===== src/rtl/mem_arb_pkg.sv =====
// Shared types and constants for the data-memory port arbiter.
package mem_arb_pkg;

  typedef enum logic [1:0] {
    STAT_AOK = 2'b00,
    STAT_ADR = 2'b01,
    STAT_INS = 2'b10,
    STAT_HLT = 2'b11
  } stat_e;

  typedef enum logic {
    REQ_F = 1'b0,
    REQ_D = 1'b1
  } req_id_e;

  localparam int unsigned DEF_ADDR_W    = 64;
  localparam int unsigned DEF_DATA_W    = 64;
  localparam int unsigned DEF_MEM_WORDS = 1024;
  localparam int unsigned DEF_MAX_WAIT  = 4;

  // One outstanding response: who owns it, whether it was a write, and
  // whether the address was out of range.
  typedef struct packed {
    logic    valid;
    req_id_e owner;
    logic    we;
    logic    err;
  } rsp_t;

endpackage


===== src/rtl/mem_arb_select.sv =====
// Combinational winner selection between fetch and memory-stage requests.
// Optional feature macro: MEM_ARB_ROUND_ROBIN_EN (alternate winners on conflict).
module mem_arb_select
  import mem_arb_pkg::*;
#(
  parameter int unsigned CNT_W    = 3,
  parameter int unsigned MAX_WAIT = DEF_MAX_WAIT
) (
  input  logic             f_req,
  input  logic             d_req,
  input  logic [CNT_W-1:0] wait_cnt,
  input  req_id_e          rr_ptr,
  output logic             grant_f,
  output logic             grant_d
);

  // Pick at most one winner; a starved fetch always wins a conflict.
  always_comb begin
    grant_f = 1'b0;
    grant_d = 1'b0;
    if (f_req && d_req) begin
      if (wait_cnt == CNT_W'(MAX_WAIT)) begin
        grant_f = 1'b1;
`ifdef MEM_ARB_ROUND_ROBIN_EN
      end else if (rr_ptr == REQ_F) begin
        grant_f = 1'b1;
`endif
      end else begin
        grant_d = 1'b1;
      end
    end else begin
      grant_f = f_req;
      grant_d = d_req;
    end
  end

`ifndef MEM_ARB_ROUND_ROBIN_EN
  logic unused_rr_ptr;
  assign unused_rr_ptr = rr_ptr;
`endif

endmodule


===== src/rtl/mem_port_arbiter.sv =====
// Single-port data-memory arbiter between fetch and memory stages.
// Optional feature macro: MEM_ARB_ROUND_ROBIN_EN (round-robin on conflict).
module mem_port_arbiter
  import mem_arb_pkg::*;
#(
  parameter int unsigned ADDR_W    = DEF_ADDR_W,
  parameter int unsigned DATA_W    = DEF_DATA_W,
  parameter int unsigned MEM_WORDS = DEF_MEM_WORDS,
  parameter int unsigned MAX_WAIT  = DEF_MAX_WAIT
) (
  input  logic                         clk,
  input  logic                         reset,
  input  logic                         f_req,
  input  logic [ADDR_W-1:0]            f_addr,
  output logic                         f_gnt,
  output logic                         f_rvalid,
  output logic [DATA_W-1:0]            f_rdata,
  output logic                         f_err,
  input  logic                         d_req,
  input  logic                         d_we,
  input  logic [ADDR_W-1:0]            d_addr,
  input  logic [DATA_W-1:0]            d_wdata,
  output logic                         d_gnt,
  output logic                         d_rvalid,
  output logic [DATA_W-1:0]            d_rdata,
  output logic [1:0]                   d_stat,
  output logic                         mem_en,
  output logic                         mem_we,
  output logic [$clog2(MEM_WORDS)-1:0] mem_addr,
  output logic [DATA_W-1:0]            mem_wdata,
  input  logic [DATA_W-1:0]            mem_rdata
);

  localparam int unsigned MEM_AW = $clog2(MEM_WORDS);
  localparam int unsigned CNT_W  = $clog2(MAX_WAIT + 1);

  logic             sel_f;
  logic             sel_d;
  logic             f_ok;
  logic             d_ok;
  logic [CNT_W-1:0] wait_cnt;
  req_id_e          rr_ptr;
  rsp_t             rsp;

  assign f_ok = (f_addr < ADDR_W'(MEM_WORDS));
  assign d_ok = (d_addr < ADDR_W'(MEM_WORDS));

  mem_arb_select #(
    .CNT_W   (CNT_W),
    .MAX_WAIT(MAX_WAIT)
  ) u_select (
    .f_req   (f_req),
    .d_req   (d_req),
    .wait_cnt(wait_cnt),
    .rr_ptr  (rr_ptr),
    .grant_f (sel_f),
    .grant_d (sel_d)
  );

  // Grants are combinational but forced low while reset is held.
  assign f_gnt = sel_f & ~reset;
  assign d_gnt = sel_d & ~reset;

  // Drive the array port for the granted in-range access only.
  always_comb begin
    mem_en    = 1'b0;
    mem_we    = 1'b0;
    mem_addr  = '0;
    mem_wdata = '0;
    if (d_gnt && d_ok) begin
      mem_en    = 1'b1;
      mem_we    = d_we;
      mem_addr  = d_addr[MEM_AW-1:0];
      mem_wdata = d_wdata;
    end else if (f_gnt && f_ok) begin
      mem_en    = 1'b1;
      mem_addr  = f_addr[MEM_AW-1:0];
      mem_wdata = d_wdata;
    end
  end

  // Count consecutive fetch denials, saturating at MAX_WAIT.
  always_ff @(posedge clk or posedge reset) begin
    if (reset) begin
      wait_cnt <= '0;
    end else if (f_req && !f_gnt) begin
      if (wait_cnt != CNT_W'(MAX_WAIT)) wait_cnt <= wait_cnt + CNT_W'(1);
    end else begin
      wait_cnt <= '0;
    end
  end

  // rr_ptr names the requester favoured on the next conflict; after reset
  // that is data, so "last winner = fetch" is the equivalent reading.
  always_ff @(posedge clk or posedge reset) begin
    if (reset) begin
      rr_ptr <= REQ_D;
    end else if (f_gnt && d_req) begin
      rr_ptr <= REQ_D;
    end else if (d_gnt && f_req) begin
      rr_ptr <= REQ_F;
    end
  end

  // Record the granted access so exactly one response follows next cycle.
  always_ff @(posedge clk or posedge reset) begin
    if (reset) begin
      rsp <= '0;
    end else begin
      rsp.valid <= f_gnt | d_gnt;
      rsp.owner <= d_gnt ? REQ_D : REQ_F;
      rsp.we    <= d_gnt & d_we;
      rsp.err   <= d_gnt ? ~d_ok : ~f_ok;
    end
  end

  // Present the response; read data passes through from the array.
  always_comb begin
    f_rvalid = rsp.valid && (rsp.owner == REQ_F);
    d_rvalid = rsp.valid && (rsp.owner == REQ_D);
    f_err    = f_rvalid && rsp.err;
    f_rdata  = (f_rvalid && !rsp.err) ? mem_rdata : '0;
    d_rdata  = (d_rvalid && !rsp.err && !rsp.we) ? mem_rdata : '0;
    d_stat   = (d_rvalid && rsp.err) ? STAT_ADR : STAT_AOK;
  end

endmodule


===== config.mk =====
export PLATFORM = asap7
export DESIGN_NAME = mem_port_arbiter
export DESIGN_NICKNAME = d
export VERILOG_FILES = /design/src/rtl/mem_arb_pkg.sv /design/src/rtl/mem_arb_select.sv /design/src/rtl/mem_port_arbiter.sv
export SDC_FILE = /design/constraint.sdc
export NUM_CORES = 1
export LEC_CHECK = 0
export BUFFER_PORTS_ARGS = -buffer_cell BUFx2_ASAP7_75t_R
export CAP_MARGIN = 20
export CORE_AREA = 1.5 1.5 14.6 14.8
export CORNER = BC
export DETAILED_ROUTE_END_ITERATION = 6
export DIE_AREA = 0 0 16.1 16.3
export PLACE_DENSITY = 0.56
export SETUP_SLACK_MARGIN = 10.0
export SYNTH_ARGS = -nofsm -noshare
export SYNTH_HDL_FRONTEND = slang
export SYNTH_SLANG_ARGS = --single-unit

===== constraint.sdc =====
# times in ps, capacitances in fF
create_clock -name clk -period 235 [get_ports clk]
set_input_delay 11.75 -clock clk [delete_from_list [all_inputs] [get_ports clk]]
set_output_delay 11.75 -clock clk [all_outputs]
set_load 5 [all_outputs]

After elaboration in Yosys (flattened, before gate mapping):

Index checks and enable logic that the tools add are counted.

* logic and storage cells: 51
* flip-flop bits (word level): 7
* input bits: 261
* output and inout port bits: 211

* magnitude comparators: 2
* multiplexer cells: 18
* bitwise logic cells: 8
* $add $sub $neg: 1
* equality and inequality tests: 3
* reductions and logical operators: 14

Operator list (number)
* $mux W64: 4
* $lt A64 B11 Y1 const B: 2
* $mux W10: 2
* $logic_and A1 B1 Y1: 11
* $mux W1: 10
* $mux W3: 2
* $not A1 Y1: 4
* $add A3 B1 Y3 const B: 1
* $and A1 B1 Y1: 3
* $eq A3 B3 Y1 const B: 1
* $logic_not A1 Y1: 3
* $ne A3 B3 Y1 const B: 1
* $ne A2 B1 Y1 const B: 1
* $or A1 B1 Y1: 1

Logic depth before layout (Yosys ltp):

Gate-level depths: netlist of the first run.

* depth in word-level cells: 7
* depth in mapped cells: 8
* gate-level depth less buffers: 5

Cells and area by module:

A second synthesis of the first run with hierarchy kept.

* cell total of the unflattened synthesis: 354
* area total of the unflattened synthesis: 36.858 µm²

By module, submodules not included
* mem_port_arbiter: area an instance 36.392 µm², sequential area each 3.033 µm², instances 1, cells each 349
* mem_arb_select: area an instance 0.467 µm², sequential area each 0.000 µm², instances 1, cells each 5

Worst setup path after synthesis of the first run:

OpenSTA, ideal clock, no wires.

* kind: register -> output
* from: register wait_cnt[2]
* to: output port mem_addr[6]
* data arrival time: 197.0 ps
* buffers on the path: 2
* slack: 26.3 ps
* stages on the path, launching flop included: 8
* required time: 223.2 ps
* cell sequence: DFFASRHQNx1 > INVx1 > NAND2x1 > OA211x2 > BUFx2 > AND5x2 > BUFx2 > AO22x1

* elaborated cells on any way between the ends: 11
* those cells by class: eq/ne: 1; mux: 6; bitwise: 2; reduce/logical: 2

RTL lines
* start: declaration: RTL line mem_port_arbiter.sv:41 `logic [CNT_W-1:0] wait_cnt;`
* start signal: assignment: RTL line mem_port_arbiter.sv:87 `if (wait_cnt != CNT_W'(MAX_WAIT)) wait_cnt <= wait_cnt + CNT_W'(1);`
* $eq A3 B3 Y1: RTL line mem_arb_select.sv:22 `if (wait_cnt == CNT_W'(MAX_WAIT)) begin`
* $mux W1: RTL line mem_arb_select.sv:22
* $mux W1: RTL line mem_arb_select.sv:21 `if (f_req && d_req) begin`
* $and A1 B1 Y1: RTL line mem_port_arbiter.sv:62 `assign d_gnt = sel_d & ~reset;`
* via d_gnt: RTL line mem_port_arbiter.sv:23 `output logic d_gnt,`
* $logic_and A1 B1 Y1: RTL line mem_port_arbiter.sv:70 `if (d_gnt && d_ok) begin`
* $mux W10: RTL line mem_port_arbiter.sv:70
* end: declaration: RTL line mem_port_arbiter.sv:29 `output logic [$clog2(MEM_WORDS)-1:0] mem_addr,`

The timed path passes the listed nets, and every way through them passes these cells.

Worst setup path after layout of the first run:

* from: register wait_cnt[0]
* to: output port mem_wdata[25]

* longest elaborated chain between the ends: 7
* elaborated cells on any way between the ends: 11
* those cells by class: eq/ne: 1; mux: 6; bitwise: 2; reduce/logical: 2

RTL lines
* $eq A3 B3 Y1 *: RTL line mem_arb_select.sv:22
* $mux W1: RTL line mem_arb_select.sv:22
* $mux W1: RTL line mem_arb_select.sv:21
* $and A1 B1 Y1: RTL line mem_port_arbiter.sv:61 `assign f_gnt = sel_f & ~reset;`
* $logic_and A1 B1 Y1: RTL line mem_port_arbiter.sv:75 `end else if (f_gnt && f_ok) begin`
* $mux W64: RTL line mem_port_arbiter.sv:75
* $mux W64 *: RTL line mem_port_arbiter.sv:70
* end: declaration: RTL line mem_port_arbiter.sv:30 `output logic [DATA_W-1:0] mem_wdata,`

Every way passes the cells marked *; elsewhere a longest branch is shown, timed or not.

==> qor.yml, run 1 <==
power_uw: 224
clockRootBuffer: "BUFx4"
ys_types: 24
die_w_um: 16.1
h-tree-depth: 1
vias: 5104
relSlewSlack: 0.700
path_class: "reg2out"
clkSinkCount: 7
vias_per_cell: 5.73
drt-total-wl_um: 2260
cts_tree: "done"
fin_ws_ps: -7.03
tns_ps: -227
area_growth_pct: 133
setup_viol: 68
cp.arrival_ps: 230
tightest_slew_ps: 95.9
fin_skew_ps: 0.856
yosysWarnings: 1
drc: 0
first_global_vias: 5149
die_h_um: 16.3
gr-total-overflow: 0
cp-start-kind: "flip-flop"
num-fill-cells: 918
r2r_start: "wait_cnt[1]$_DFFE_PP0P_"
drive_above_1_share: 0.892
place_congestion: 0.633
end_kind: "primary output"
ys_seq_area_frac: 0.0830
cpPeakStageDelay_ps: 51
track_usage: 0.0959
syn_avg_cell_area_um2: 0.101
n_antenna_cell: 0
path_max_fanout: 24
finalHoldViolCount: 0
nets: 1057
start_util: 0.189
synthTopCellsByArea: "AND2x2 (36%), OA21x2 (20%), DFFASRHQNx1 (8.3%)"
fmax_mhz: 4130
crit_start: "wait_cnt[0]$_DFFE_PP0P_"
dieArea_um2: 262
power_density_nw_per_um2: 3020
grt_pass1_wl_um: 3150
layout_commonest_cell: "BUFx2"
cts_buffers: 3
rows: 48
synth_area_um2: 32.0
max_cap_viol_count: 0
rsz0062_at_grt: "true"
insertion_delay_ps: 34
clock_path_buffers: 2
ys_ff_latch: 7
drt_iter0_drc: 95
cp_slowest_cell: "DFFASRHQNx1"
fin_crit_ps: 242
cp_cell_sequence: "INVx1 -> OA31x2 -> OR4x1 -> NOR2x2 -> BUFx6f -> OA21x2 -> BUFx3"
grt_start_max_net_pins: 65
ant_nets: 0
violations: "setup timing"
path_buf_inv: 3
cts.reportedPaths.clkPinSlew_ps: 9
yosysTopAreaCell: "AND2x2"
hold_start: "f_req"
hold_ws_ps: 5.05
peakVddDrop_mv: 1.36
worstPathRequired_ps: 223
path_delay_family: "buffers and inverters"
synth_top_area_frac: 0.358
status: "finished with violations"
multi_input_area_um2: 26.1
finalCritPeriodShare: 1.03
wire_per_inst_um: 2.54
layout.cells.most_common_list: "BUFx2 (400), AND2x2 (130), OA21x2 (64), BUFx6f (52), BUFx3 (30)"
synth-main-ff-cell: "DFFASRHQNx1"
io_buffers: 470
ios: 472
syn_inst: 316
p_leak_uw: 0.0616
dr.pass1.iters: 4
hold_path.class: "in2reg"
hpwlAfterDp_um: 2030
async_flop_share: 1.00
coreArea_um2: 169
maxSlewViolCount: 0
ff_latch_area_um2: 2.65
## sequential cells by signal, indices dropped and copies added (netlist names)
name      flops
rsp           4
wait_cnt      3
## final cells by class
class | instances | area share
well taps | 96 | 0.0376
multi-input cells | 266 | 0.351
inverters | 10 | 0.00588
flip-flops and latches | 7 | 0.0357
repair buffers | 500 | 0.560
tie cells | 8 | 0.00470
clock buffers | 4 | 0.00510
## synth_stat cells (all sizes together), types with 2 or more instances
| cell | count |
|---|---|
| AND4 | 2 |
| DFFASRHQN | 7 |
| OR4 | 22 |
| OR5 | 9 |
| INV | 10 |
| NOR2 | 6 |
| OA21 | 64 |
| BUF | 32 |
| NAND2 | 2 |
| AND3 | 4 |
| AO21 | 2 |
| OR3 | 5 |
| AND2 | 131 |
| OR2 | 3 |
| AO22 | 10 |
## routing by layer
| metal | wire length, um | GRT usage |
|---|---|---|
| M2 | 660 | 0.155 |
| M3 | 864 | 0.167 |
| M4 | 465 | 0.0937 |
| M5 | 269 | 0.0629 |
| M6 | 3 | 0.00165 |
| M7 | 0 | 0 |
## worst paths after layout
kind | end | cells past startpoint | slack [ps]
max | mem_wdata[25] | 7 | -7
min | wait_cnt[1]$_DFFE_PP0P_ | 3 | 5
max reg2reg | rsp[0]$_DFF_PP0_ | 6 | 63
min reg2reg | wait_cnt[0]$_DFFE_PP0P_ | 1 | 54
max in group asynchronous | rsp[2]$_DFF_PP0_ | 4 | 215
min in group asynchronous | rsp[1]$_DFF_PP0_ | 4 | 7
## kinds of logic (layout without fill, tap and decap cells)
kind of cell	after synthesis	count (layout)	synth area share
and+or+nand+nor	186	187	0.539
AOI/OAI and AO/OA	78	78	0.261
buffers and inverters	42	514	0.109
DFF	7	7	0.0830
other	2	8	0.00274
xor gates and xnor gates	1	1	0.00502
## report_power, final
part           total, uW  internal [uW]  switching, uW
registers           37.5           34.8           2.78
clock network       51.6           35.7           15.9
logic                135           88.9           46.3
total                224            159           65.0
## what timing repair did
action / CTS / global route
endpoints found under the hold margin: 12 / 0
cloned: 5 / 1
endpoints found under the setup margin: 76 / 147
gates resized for setup: 118 / 77
hold buffers: 4 / 0
setup buffers: 6 / 3
pin swaps: 2 / 9
## stage by stage
step | std cells | instance area (um^2) | util | setup slack, ps
after floorplan | 322 | 32.2 | - | 26.3
after global placement | 868 | 67.6 | 0.399 | 13.9
after detailed placement | 868 | 67.6 | 0.399 | 12.9
after CTS | 887 | 72.1 | 0.426 | -7.57
after global routing | 891 | 74.4 | 0.439 | -13.9
final | 891 | 74.4 | 0.439 | -7.03
## tightest hold or removal path, cell delays in order
cell    delay [ps]
BUFx2           11
BUFx2           16
AND3x1          12
No activity file was read; power rests on OpenSTA's default activity.
==> run 2: changes to the inputs <==
--- a/config.mk
+++ b/config.mk
@@ -6,7 +6,7 @@
 export NUM_CORES = 1
 export LEC_CHECK = 0
 export BUFFER_PORTS_ARGS = -buffer_cell BUFx2_ASAP7_75t_R
-export CAP_MARGIN = 20
+export CAP_MARGIN = 40
 export CORE_AREA = 1.5 1.5 14.6 14.8
 export CORNER = BC
 export DETAILED_ROUTE_END_ITERATION = 6
==> constraint.sdc (replaced) <==
# times in ps, capacitances in fF
create_clock -name clk -period 235 [get_ports clk]
set_input_delay 35.25 -clock clk [delete_from_list [all_inputs] [get_ports clk]]
set_output_delay 35.25 -clock clk [all_outputs]
set_load 5 [all_outputs]
==> run 2 against run 1 <==
  * First-iteration DRC count is 60% lower
  * Sequential share of layout area is 0.33 points lower
  * Flip-flop and latch count stayed put
  * Register-to-register slack better by 2 ps
  * Final area is 10% higher
  * The run still ends with setup timing unresolved
  * Critical path type unchanged
  * Setup slack worse by 22 ps
  * Largest power group unchanged
  * Maximum frequency is 8.4% lower
  * Cell count is 0.90% higher
  * Via count is 2.9% higher
==> qor.yml, run 2 (synthesis gave the netlist of run 1 again) <==
status: "finished with violations"  # unchanged
violations: "setup timing"  # unchanged
ant_nets: 0  # unchanged
hold_path.class: "in2reg"  # unchanged
place_congestion: 0.625  # was 0.633
vias_per_cell: 5.84  # was 5.73
layout.cells.most_common_list: "BUFx2 (341), AND2x2 (102), BUFx6f (101), OA21x2 (64), BUFx3 (46)"  # was BUFx2 (400), AND2x2 (130), OA21x2 (64), BUFx6f (52), BUFx3 (30)
path_max_fanout: 36  # was 24
num-fill-cells: 842  # was 918
drive_above_1_share: 0.905  # was 0.892
rsz0062_at_grt: "true"  # unchanged
relSlewSlack: 0.876  # was 0.700
final_area_um2: 82.0  # was 74.4 um^2
drt_iter0_drc: 38  # was 95
dr.pass1.iters: 4  # unchanged
peakVddDrop_mv: 1.13  # was 1.36 mV
path_class: "reg2out"  # unchanged
post-place-ws_ps: -22.5  # was 12.9 ps
tightest_slew_ps: 39.7  # was 95.9 ps
rows: 48  # unchanged
tns_ps: -1734  # was -227 ps
power_uw: 230  # was 224 uW
fin_skew_ps: 0.932  # was 0.856 ps
drt-total-wl_um: 2370  # was 2260 um
fmax_mhz: 3790  # was 4130 MHz
die_h_um: 16.3  # unchanged
max_cap_viol_count: 0  # unchanged
fin_crit_ps: 264  # was 242 ps
power_density_nw_per_um2: 2810  # was 3020 nW/um^2
area_growth_pct: 156  # was 133%
drc: 0  # unchanged
finalHoldViolCount: 0  # unchanged
dpl_cell_area_um2: 68.4  # was 67.6 um^2
gr-total-overflow: 0  # unchanged
finalCritPeriodShare: 1.12  # was 1.03
first_global_vias: 5114  # was 5149
io_buffers: 470  # unchanged
layout_commonest_cell: "BUFx2"  # unchanged
clockRootBuffer: "BUFx4"  # unchanged
largest-register: "rsp"  # unchanged
hpwlAfterDp_um: 2040  # was 2030 um
reg_top3: "rsp (4), wait_cnt (3)"  # unchanged
insertion_delay_ps: 34  # about the same
grt_pass1_wl_um: 3130  # was 3150 um
h-tree-depth: 1  # unchanged
grt_start_max_net_pins: 37  # was 65
start_util: 0.189  # unchanged
coreArea_um2: 169  # unchanged
n_antenna_cell: 0  # unchanged
end_kind: "primary output"  # unchanged
largest_reg_flops: 4  # unchanged
die_w_um: 16.1  # unchanged
fin_ws_ps: -29.1  # was -7.03 ps
clkSinkCount: 7  # unchanged
cts.reportedPaths.clkPinSlew_ps: 9  # about the same
wire_per_inst_um: 2.63  # was 2.54 um
p_leak_uw: 0.0750  # was 0.0616 uW
cts_tree: "done"  # unchanged
dieArea_um2: 262  # unchanged
nets: 1065  # was 1057
setup_viol: 76  # was 68
clock_path_buffers: 2  # unchanged
worstPathRequired_ps: 200  # was 223 ps
cp-start-kind: "flip-flop"  # unchanged
cp.arrival_ps: 229  # was 230 ps
cts_buffers: 3  # unchanged
maxSlewViolCount: 0  # unchanged
vias: 5251  # was 5104
ios: 472  # unchanged
track_usage: 0.0958  # was 0.0959
run 2: worst paths after layout:
| kind | cells after the start | start | endpoint | slack, ps |
|---|---|---|---|---|
| worst max register to register | 7 | wait_cnt[2]$_DFFE_PP0P_ | rsp[0]$_DFF_PP0_ | 65 |
| min in group asynchronous | 3 | reset | wait_cnt[0]$_DFFE_PP0P_ | 17 |
| worst min register to register | 1 | wait_cnt[0]$_DFFE_PP0P_ | wait_cnt[0]$_DFFE_PP0P_ | 51 |
| worst min-delay path | 2 | d_we | rsp[1]$_DFF_PP0_ | 17 |
| max in group asynchronous | 3 | reset | rsp[3]$_DFF_PP0_ | 205 |
| worst max-delay path | 7 | wait_cnt[2]$_DFFE_PP0P_ | mem_wdata[56] | -29 |
run 2: stage by stage:
step	hold WS [ps]	util	cells
after global routing	17.6	0.484	899
after floorplan	32.5	-	322
after CTS	17.1	0.434	887
final	16.7	0.484	899
after global placement	51.0	0.404	875
after detailed placement	50.6	0.404	875
run 2: cell type report:
cell class	instances	area, um^2	share of cell area
Clock buffer	4	0.379	0.00462
Inverter	10	0.467	0.00569
Multi-Input combinational cell	265	27.7	0.338
Sequential cell	7	2.65	0.0324
Tap cell	96	2.80	0.0342
Tie cell	8	0.350	0.00427
Timing Repair Buffer	509	47.6	0.581
run 2: repair_timing:
action / CTS / global route
hold buffers: 0 / 0
pin swaps: 12 / 25
endpoints found under the setup margin: 178 / 153
setup buffers: 4 / 9
resized for setup: 160 / 236
cloned: 4 / 3
run 2: layer usage:
layer  vias up  routed length, um  global-route usage  part of all wire
M1        2047                  -                   -                 -
M2        2408                690               0.150              0.29
M3         588                912               0.163              0.39
M4         202                493               0.101              0.21
M5           2                264              0.0657              0.11
M6           4                  3             0.00165            0.0013
M7           -                  0                   0                 0
run 2: worst max-delay path: stages (launching register included):
cell and delay [ps]:
DFFASRHQNx1 43, INVx1 12, NAND2x1 11, OA211x2 25, AND5x2 33, BUFx12f 20, OA21x2 25, BUFx6f 14
run 2: report_power, final:
group | internal, uW | switching (uW)
logic | 91.4 | 49.8
registers | 34.7 | 2.39
clock network | 35.7 | 16.3
total | 162 | 68.5
==> run 3: changes to the inputs <==
--- a/config.mk
+++ b/config.mk
@@ -7,11 +7,14 @@
 export LEC_CHECK = 0
 export BUFFER_PORTS_ARGS = -buffer_cell BUFx2_ASAP7_75t_R
 export CAP_MARGIN = 40
-export CORE_AREA = 1.5 1.5 14.6 14.8
+export CELL_PAD_IN_SITES_DETAIL_PLACEMENT = 2
+export CELL_PAD_IN_SITES_GLOBAL_PLACEMENT = 2
+export CORE_ASPECT_RATIO = 1.25
+export CORE_MARGIN = 1.5
+export CORE_UTILIZATION = 10
 export CORNER = BC
 export DETAILED_ROUTE_END_ITERATION = 6
-export DIE_AREA = 0 0 16.1 16.3
-export PLACE_DENSITY = 0.56
+export PLACE_DENSITY = 0.74
 export SETUP_SLACK_MARGIN = 10.0
 export SYNTH_ARGS = -nofsm -noshare
 export SYNTH_HDL_FRONTEND = slang
==> constraint.sdc (replaced) <==
# times in ps, capacitances in fF
create_clock -name clk -period 215 [get_ports clk]
set_input_delay 32.25 -clock clk [delete_from_list [all_inputs] [get_ports clk]]
set_output_delay 32.25 -clock clk [all_outputs]
set_load 5 [all_outputs]
==> run 3 against run 2 <==
  * The run still ends with setup timing unresolved
  * Cell count rose by 9.1%
  * Clock power grew 7.9%
  * Core utilization shrank 17 points
  * Sequential share of layout area down 0.57 points
  * First-iteration DRC count increased by 18%
  * Flip-flop and latch count unchanged
  * Routed wire length grew 30%
  * Combinational power rose by 19%
  * Power increased by 15%
  * Final area increased by 22%
  * Setup slack got worse by 25 ps
  * Via count rose by 8.3%
==> qor.yml, run 3 (synthesis gave the netlist of run 1 again) <==
fmax_mhz: 3710
finalCritPeriodShare: 1.25
clockRootBuffer: "BUFx4"  # unchanged
relSlewSlack: 0.886  # was 0.876
io_buffers: 470  # unchanged
cp_cell_sequence: "INVx1 -> OA31x2 -> OR4x1 -> NOR2x2 -> BUFx12f -> AO22x1 -> BUFx3"  # was INVx1 -> NAND2x1 -> OA211x2 -> AND5x2 -> BUFx12f -> OA21x2 -> BUFx6f
p_leak_uw: 0.0998  # was 0.0750 uW
ios: 472  # unchanged
area_growth_pct: 212  # was 156%
grt_pass1_wl_um: 3820  # was 3130 um
cts.reportedPaths.clkPinSlew_ps: 9  # about the same
n_antenna_cell: 0  # unchanged
ant_nets: 0  # unchanged
insertion_delay_ps: 34  # about the same
pwr-share-comb: 0.634  # was 0.613
cpPeakStageDelay_ps: 51  # was 43 ps
track_usage: 0.0706  # was 0.0958
rows: 73  # was 48
coreArea_um2: 314  # was 169 um^2
fin_ws_ps: -54.6  # was -29.1 ps
rsz0062_at_grt: "true"  # unchanged
drt-total-wl_um: 3080  # was 2370 um
final_util: 0.317  # was 0.484
drt_iter0_drc: 45  # was 38
max_cap_viol_count: 0  # unchanged
dr.pass1.iters: 4  # unchanged
setup_viol: 173  # was 76
netSwitchingPower_uw: 85.7  # was 68.5 uW
hpwlAfterDp_um: 2400  # was 2040 um
layout.cells.most_common_list: "BUFx2 (282), BUFx6f (202), AND2x4 (124), OA21x2 (64), BUFx3 (36)"  # was BUFx2 (341), AND2x2 (102), BUFx6f (101), OA21x2 (64), BUFx3 (46)
power_frac_clock: 0.211  # was 0.226
cts_tree: "done"  # unchanged
place_congestion: 0.603  # was 0.625
gr-total-overflow: 0  # unchanged
worstPathRequired_ps: 183  # was 200 ps
finalHoldViolCount: 0  # unchanged
die_h_um: 23.0  # was 16.3 um
cts_buffers: 3  # unchanged
cp-start-kind: "flip-flop"  # unchanged
drc: 0  # unchanged
switching_share: 0.323  # was 0.297
first_global_vias: 5773  # was 5114
tns_ps: -4643  # was -1734 ps
layout_commonest_cell: "BUFx2"  # unchanged
dieArea_um2: 437  # was 262 um^2
power_density_nw_per_um2: 2660  # was 2810 nW/um^2
seqPwrFrac: 0.154  # was 0.161
fin_skew_ps: 0.878  # was 0.932 ps
power_uw: 265  # was 230 uW
cp_slowest_cell: "DFFASRHQNx1"  # unchanged
vias: 5688  # was 5251
start_util: 0.102  # was 0.189
largest_reg_flops: 4  # unchanged
peakVddDrop_mv: 1.74  # was 1.13 mV
tightest_slew_ps: 36.5  # was 39.7 ps
post-place-ws_ps: -45.1  # was -22.5 ps
nets: 1097  # was 1065
p_int_uw: 179  # was 162 uW
cp.arrival_ps: 237  # was 229 ps
fin_cells: 981  # was 899
maxSlewViolCount: 0  # unchanged
violations: "setup timing"  # unchanged
path_class: "reg2out"  # unchanged
path_max_fanout: 31  # was 36
status: "finished with violations"  # unchanged
largest-register: "rsp"  # unchanged
h-tree-depth: 1  # unchanged
fin_crit_ps: 270
vias_per_cell: 5.80  # was 5.84
reg_top3: "rsp (4), wait_cnt (3)"  # unchanged
wire_per_inst_um: 3.14  # was 2.63 um
clock_path_buffers: 2  # unchanged
die_w_um: 19.0  # was 16.1 um
hold_path.class: "in2reg"  # unchanged
dp_cells: 930  # was 875
grt_start_max_net_pins: 32  # was 37
drive_above_1_share: 0.904  # was 0.905
end_kind: "primary output"  # unchanged
clkSinkCount: 7  # unchanged
-- run 3: changes by cell type in the layout (fill, tap and decap cells not counted), moves of 5 or more --
cell	before	now
BUFx12f	10	17
AO22x1	2	7
AND2x4	29	124
BUFx4f	11	3
AND2x2	102	7
BUFx2	341	282
BUFx6f	101	202
BUFx3	46	36
AO22x2	8	3
-- run 3: timing repair --
action | 4_1_cts | 5_1_grt
pin swaps | 32 | 78
cloned | 6 | 12
gates resized for setup | 286 | 477
endpoints found under the setup margin | 205 | 205
setup buffers | 12 | 23
hold buffers | 0 | 0
hold endpoints to repair | 0 | 0
-- run 3: routing by layer --
layer / up-vias / GRT usage / wire [um]
M6: 2 / 0 / 0
M2: 2765 / 0.116 / 947
M1: 2113 / - / -
M3: 588 / 0.126 / 1320
M4: 216 / 0.0721 / 550
M7: - / 0 / 0
M5: 4 / 0.0381 / 265
-- run 3: through the flow --
| stage | instance area, um^2 | hold WS (ps) |
|---|---|---|
| after floorplan | 32.4 | 29.5 |
| after global placement | 70.2 | 50.1 |
| after detailed placement | 70.2 | 50.3 |
| after CTS | 81.2 | 14.5 |
| after global routing | 99.6 | 15.5 |
| final | 99.6 | 15.3 |
-- run 3: layout make-up --
| cell class | count | area, um^2 |
|---|---|---|
| clock buffer | 4 | 0.379 |
| sequential | 7 | 2.65 |
| timing repair buffer | 540 | 58.0 |
| tie | 8 | 0.350 |
| inverter | 10 | 0.467 |
| fill | 1712 | 214 |
| tap | 146 | 4.26 |
| multi-input combinational | 266 | 33.5 |
-- run 3: worst paths after layout --
check                                   startpoint  slack (ps)                 endpoint  cells after the start
hold reg to reg            wait_cnt[1]$_DFFE_PP0P_          70  wait_cnt[2]$_DFFE_PP0P_                      2
hold / removal                                d_we          15         rsp[1]$_DFF_PP0_                      2
min in group asynchronous                    reset          26  wait_cnt[0]$_DFFE_PP0P_                      4
max in group asynchronous                    reset         175         rsp[0]$_DFF_PP0_                      4
setup reg to reg           wait_cnt[2]$_DFFE_PP0P_          29         rsp[0]$_DFF_PP0_                      8
setup / recovery           wait_cnt[1]$_DFFE_PP0P_         -55              mem_addr[2]                      7
-- run 3: power by group through the flow --
stage	clock, uW	combinational [uW]	sequential, uW
global placement	0	145	41.9
finish	56.1	168	40.9
global route	58.3	175	41.1
floorplan	0	24.2	41.8
CTS	56.4	155	40.8
detailed placement	0	147	41.9
-- run 3: critical path: cells and delay by family (launching register included) --
family          cells  cell delay, ps
buf+inv             3              54
flops               1              51
simple gates        2              34
compound gates      2              52
